### src/rtl/if_pkg.sv
// Shared types and constants for the instruction-fetch prefetch queue.
package if_pkg;

  localparam logic [31:0] RESET_PC_DEFAULT = 32'h0000_0028;
  localparam logic [31:0] WORD_BYTES       = 32'd4;

  typedef struct packed {
    logic [31:0] pc;
    logic [31:0] ins;
  } if_entry_t;

endpackage

### src/rtl/ins_fifo.sv
// DEPTH-entry synchronous FIFO of fetched instructions with flush.
// Head is read straight from storage, so data pushed at edge N shows from N+1.
module ins_fifo
  import if_pkg::*;
#(
  parameter int unsigned DEPTH = 4
) (
  input  logic                     clk,
  input  logic                     rst_n,
  input  logic                     flush,
  input  logic                     push,
  input  if_entry_t                push_data,
  input  logic                     pop,
  output if_entry_t                head,
  output logic [$clog2(DEPTH):0]   count
);

  localparam int unsigned AW = $clog2(DEPTH);
  localparam int unsigned CW = AW + 1;

  if_entry_t         mem [DEPTH];
  logic [AW-1:0]     wr_ptr;
  logic [AW-1:0]     rd_ptr;

  assign head = mem[rd_ptr];

  always_ff @(posedge clk or negedge rst_n) begin
    if (!rst_n) begin
      mem    <= '{default: '0};
      wr_ptr <= '0;
      rd_ptr <= '0;
      count  <= '0;
    end else if (flush) begin
      wr_ptr <= '0;
      rd_ptr <= '0;
      count  <= '0;
    end else begin
      if (push) begin
        mem[wr_ptr] <= push_data;
        wr_ptr      <= wr_ptr + AW'(1);
      end
      if (pop) begin
        rd_ptr <= rd_ptr + AW'(1);
      end
      count <= count + CW'(push) - CW'(pop);
    end
  end

endmodule

### src/rtl/if_prefetch_queue.sv
// Decoupled instruction prefetcher: sequential word fetches, credit-limited
// by DEPTH, buffered with their PC; redirect flushes and drops in-flight data.
module if_prefetch_queue
  import if_pkg::*;
#(
  parameter int unsigned DEPTH    = 4,
  parameter logic [31:0] RESET_PC = RESET_PC_DEFAULT
) (
  input  logic        clk,
  input  logic        rst_n,
  input  logic        redirect,
  input  logic [31:0] redirect_pc,
  output logic        imem_req,
  output logic [31:0] imem_addr,
  input  logic        imem_gnt,
  input  logic        imem_rvalid,
  input  logic [31:0] imem_rdata,
  output logic        ins_valid,
  output logic [31:0] ins,
  output logic [31:0] ins_pc,
  output logic [31:0] ins_pcp4,
  input  logic        ins_ready
);

  localparam int unsigned CW = $clog2(DEPTH) + 1;

  logic [31:0]  fetch_pc;
  logic [31:0]  rsp_pc;
  logic [31:0]  redir_aligned;
  logic [CW-1:0] count;
  logic [CW-1:0] outstanding;
  logic [CW-1:0] drop;
  logic [CW:0]   inflight;
  logic          grant;
  logic          rsp_ok;
  logic          push;
  logic          pop;
  if_entry_t     head;
  if_entry_t     push_entry;

  assign redir_aligned = redirect_pc & ~32'h3;
  assign inflight      = {1'b0, count} + {1'b0, outstanding};

  // rst_n gates the request so nothing is issued while reset is held
  assign imem_req  = rst_n && !redirect && (inflight < (CW+1)'(DEPTH));
  assign imem_addr = fetch_pc;
  assign grant     = imem_req && imem_gnt;

  // A response with nothing outstanding is a protocol error and is ignored
  assign rsp_ok     = imem_rvalid && (outstanding != '0);
  assign push       = rsp_ok && (drop == '0) && !redirect;
  assign push_entry = '{pc: rsp_pc, ins: imem_rdata};

  assign ins_valid = (count != '0) && !redirect;
  assign pop       = ins_valid && ins_ready;
  assign ins       = head.ins;
  assign ins_pc    = head.pc;
  assign ins_pcp4  = head.pc + WORD_BYTES;

  always_ff @(posedge clk or negedge rst_n) begin
    if (!rst_n) begin
      fetch_pc    <= RESET_PC;
      rsp_pc      <= RESET_PC;
      outstanding <= '0;
      drop        <= '0;
    end else if (redirect) begin
      // Every request not yet answered becomes stale and must be dropped
      fetch_pc    <= redir_aligned;
      rsp_pc      <= redir_aligned;
      outstanding <= outstanding - CW'(rsp_ok);
      drop        <= outstanding - CW'(rsp_ok);
    end else begin
      if (grant) begin
        fetch_pc <= fetch_pc + WORD_BYTES;
      end
      outstanding <= outstanding + CW'(grant) - CW'(rsp_ok);
      if (rsp_ok) begin
        if (drop != '0) begin
          drop <= drop - CW'(1);
        end else begin
          rsp_pc <= rsp_pc + WORD_BYTES;
        end
      end
    end
  end

  ins_fifo #(
    .DEPTH (DEPTH)
  ) u_fifo (
    .clk       (clk),
    .rst_n     (rst_n),
    .flush     (redirect),
    .push      (push),
    .push_data (push_entry),
    .pop       (pop),
    .head      (head),
    .count     (count)
  );

endmodule

### config.mk
export PLATFORM = asap7
export DESIGN_NAME = if_prefetch_queue
export DESIGN_NICKNAME = d
export VERILOG_FILES = /design/src/rtl/if_pkg.sv /design/src/rtl/ins_fifo.sv /design/src/rtl/if_prefetch_queue.sv
export SDC_FILE = /design/constraint.sdc
export NUM_CORES = 1
export LEC_CHECK = 0
export CORE_ASPECT_RATIO = 1.2
export CORE_UTILIZATION = 25
export CORNER = BC
export DETAILED_ROUTE_END_ITERATION = 6
export DONT_BUFFER_PORTS = 1
export PLACE_DENSITY = 0.49
export SYNTH_ARGS = -nofsm -noshare
export SYNTH_HDL_FRONTEND = slang
export SYNTH_SLANG_ARGS = --single-unit
export TNS_END_PERCENT = 100
### constraint.sdc
# times in ps, capacitances in fF
create_clock -name clk -period 610 [get_ports clk]
set_clock_uncertainty 15 [all_clocks]
set_input_delay 91.5 -clock clk [delete_from_list [all_inputs] [get_ports clk]]
set_output_delay 91.5 -clock clk [all_outputs]
set_load 0.5 [all_outputs]
==> flow_summary_export.csv <==
group,metric,value,unit
sta,slew_headroom,-0.479,%
finish,multi_input_area,117,µm²
setup_path,r2r-start,"drop[0]$_DFFE_PN0P_",
finish,final.fill_count,4559,
die,fp-row-count,130,
finish,layout-drive-gt1-share,23.3,%
synthesis,synth.avg_cell_area,0.141,µm²
setup_path,end_kind,"primary output",
job,maxCapViolCount,0,
power_and_ir_drop,max-vdd-ir-drop,0.00336,V
finish,n_antenna_cell,0,
synthesis,synth-main-ff-cell,"DFFASRHQNx1",
synthesis,yosys-top-cells-area,"DFFASRHQNx1 (47%), AO21x1 (9.4%), AND2x2 (6.2%)",
min_path,min_path_type,"primary input to asynchronous set/reset pin",
routing,wl,6280,µm
setup_path,worst_ep_arrival_time,446,ps
die,core_area,1030,µm²
routing,routedWlPerCell,2.63,µm
power_and_ir_drop,powerDensity,11000,nW/µm²
clocking,postCtsSetupRepairBufs,0,
finish,final_nets,2120,
setup_path,cpMaxStageDelayCell,"DFFASRHQNx1",
finish,area_growth,8.62,%
setup_path,crit_family,"simple AND/OR/NAND/NOR gates",
routing,via_per_inst,7.11,
routing,via_count,16970,
die,die_h,37.2,µm
die,die_x,31.4,µm
synthesis,ys_types,41,
synthesis,yosysTopAreaCellShare,47.0,%
routing,antenna_left,0,
synthesis,yosysMostFrequentCell,"DFFASRHQNx1",
power_and_ir_drop,p_total,3.08,mW
setup_path,startpoint,"u_fifo.rd_ptr[0]$_DFFE_PN0P_",
setup_path,critical_path.max_stage_delay,78,ps
clocking,clock-sinks,321,
die,io_pins,200,
setup_path,critical_path.cell_chain,"BUFx6f > NAND2x1 > OA211x2 > AO21x1 > AND3x1 > AND3x2 > AND4x1 > XOR2x1",
global_routing,globalRouteTotalUtil,6.29,%
synthesis,yosys_register_bits,321,
sta,fmax,1810,MHz
finish,final_util,27.3,%
synthesis,synth_commonest_cells,"DFFASRHQNx1 (321), AO21x1 (278), AND2x2 (182)",
die,die_area,1170,µm²
sta,post-route-period-util,90.6,%
status,violations,"max-slew violations",
setup_path,start_kind,"register",
global_routing,grt_pass1_wl,9360,µm
routing,drc,0,
place,port_buffers,0,
setup_path,crit_fanout,93,
synthesis,netlist_area,259,µm²
clocking,cts.reportedPaths.clkPinSlew,13,ps
power_and_ir_drop,power_leakage,150,nW
clocking,post_cts_resize_count,0,
clocking,cts_buffer_depth,3,
sta,tightest_slew,322,ps
sta,final_max_slew_viol_count,10,
place,hpwl,4040,µm
routing,dr.pass1.iters,4,
synthesis,async_reset_ff_share,100,%
synthesis,syn-instance-count,1841,
finish,regArea,122,µm²
clocking,root_buffer,"BUFx8",
sta,rsz0062_at_grt,"false",
sta,timing.final.ws_setup,57.4,ps
setup_path,path_buf_inv,1,
sta,setup_tns,0,ps
clocking,cts_tree,"done",
synthesis,yosysWarnings,1,
clocking,htreeDepth,1,
setup_path,worstSetupPathType,"register to primary output",
place,dp_slack,143,ps
clocking,cts_buffers,20,
die,initial_utilization,25.1,%
sta,fin_crit,553,ps
clocking,clk_latency,71,ps
sta,hold_viol,0,
routing,drtIter0Drc,323,
place,place_congestion,0.540,
synthesis,yosysSeqAreaShare,47.0,%
sta,setup_violations,0,
status,outcome,"complete, but fails checks",
global_routing,grt_start_max_net_pins,100,
setup_path,cp.required,503,ps
synthesis,synth_area_leader_cell,"DFFASRHQNx1",
global_routing,grt_overflow,0,
global_routing,grt_pass1_vias,15638,
## final timing paths
kind | to | slack [ps] | cells after the start
min reg2reg | u_fifo.mem[181]$_DFFE_PN0P_ | 32 | 2
max | ins_pcp4[30] | 57 | 8
max reg2reg | u_fifo.mem[174]$_DFFE_PN0P_ | 194 | 7
max in group asynchronous | u_fifo.mem[190]$_DFFE_PN0P_ | 362 | 3
min | u_fifo.mem[218]$_DFFE_PN0P_ | 3 | 1
min in group clk | imem_addr[11]$_DFFE_PN0P_ | 5 | 1
## registers in the layout (all words and copies together) (netlist names)
register       count
u_fifo.rd_ptr      2
u_fifo.count       3
imem_addr         30
u_fifo.wr_ptr      2
drop               3
outstanding        3
u_fifo.mem       248
rsp_pc            30
## final cells by class
class                   instances  share of cell area (%)
flip-flops and latches        321                    43.3
clock buffers                  30                    2.66
multi-input cells            1190                    41.7
tie cells                     327                    5.09
inverters                     158                    2.47
well taps                     326                    3.38
repair buffers                 30                    1.19
clock inverters                 4                   0.213
## what timing repair did
item	4_1_cts	5_1_grt
hold buffers	9	1
endpoints found under the setup margin	0	0
endpoints found under the hold margin	14	1
## placed cells by master, fill, tap and decap left out, types with 5 or more instances in the layout
| cell type | n |
|---|---|
| DFFASRHQNx1 | 321 |
| AO32x1 | 19 |
| BUFx2 | 15 |
| OA21x2 | 51 |
| AND4x1 | 8 |
| BUFx6f | 9 |
| BUFx8 | 5 |
| NAND2x1 | 129 |
| XOR2x2 | 34 |
| AND2x2 | 182 |
| AO21x1 | 278 |
| INVx1 | 156 |
| OR3x1 | 32 |
| AND3x1 | 27 |
| XOR2x1 | 8 |
| OR2x2 | 44 |
| AOI21x1 | 89 |
| OA211x2 | 75 |
| OR4x1 | 20 |
| BUFx3 | 10 |
| BUFx16f | 18 |
| OR5x1 | 7 |
| NOR2x1 | 118 |
| TIEHIx1 | 321 |
| OAI21x1 | 31 |
| TIELOx1 | 6 |
| XNOR2x2 | 11 |
## logic make-up (layout without fill, tap and decap cells)
family | count (synthesis) | count (layout) | share of synthesized area (%)
flip-flops | 321 | 321 | 47.0
other | 2 | 327 | 0.0338
AO/OA/AOI/OAI | 555 | 555 | 21.7
adder cells (fa/ha/maj) | 4 | 4 | 0.259
XOR/XNOR | 53 | 53 | 3.33
AND/OR/NAND/NOR | 578 | 578 | 19.9
buffers and inverters | 328 | 222 | 7.70
## report_power, final
part | switching, mW | leakage (nW) | internal [mW] | total [mW]
Clock | 0.300 | 7.66 | 0.344 | 0.645
Sequential | 0.156 | 37.6 | 0.959 | 1.11
Combinational | 0.652 | 104 | 0.673 | 1.32
## metrics by stage
step	cell area, µm²	std cells	hold WS [ps]
after global placement	272	2342	32.2
final	281	2386	3.44
after CTS	281	2385	0.0989
after detailed placement	272	2342	32.4
after floorplan	273	2166	31.3
after global routing	281	2386	0.257
## routing by layer
layer | vias up | part of all wire, % | wire, µm | track usage [%]
M2 | 9766 | 38 | 2410 | 14.4
M6 | 0 | 0 | 0 | 0
M5 | 0 | 2.2 | 136 | 0.972
M1 | 6116 | - | - | -
M7 | - | 0 | 0 | 0
M4 | 124 | 10 | 658 | 2.25
M3 | 964 | 49 | 3070 | 13.0
No activity file was read; power rests on OpenSTA's default activity.
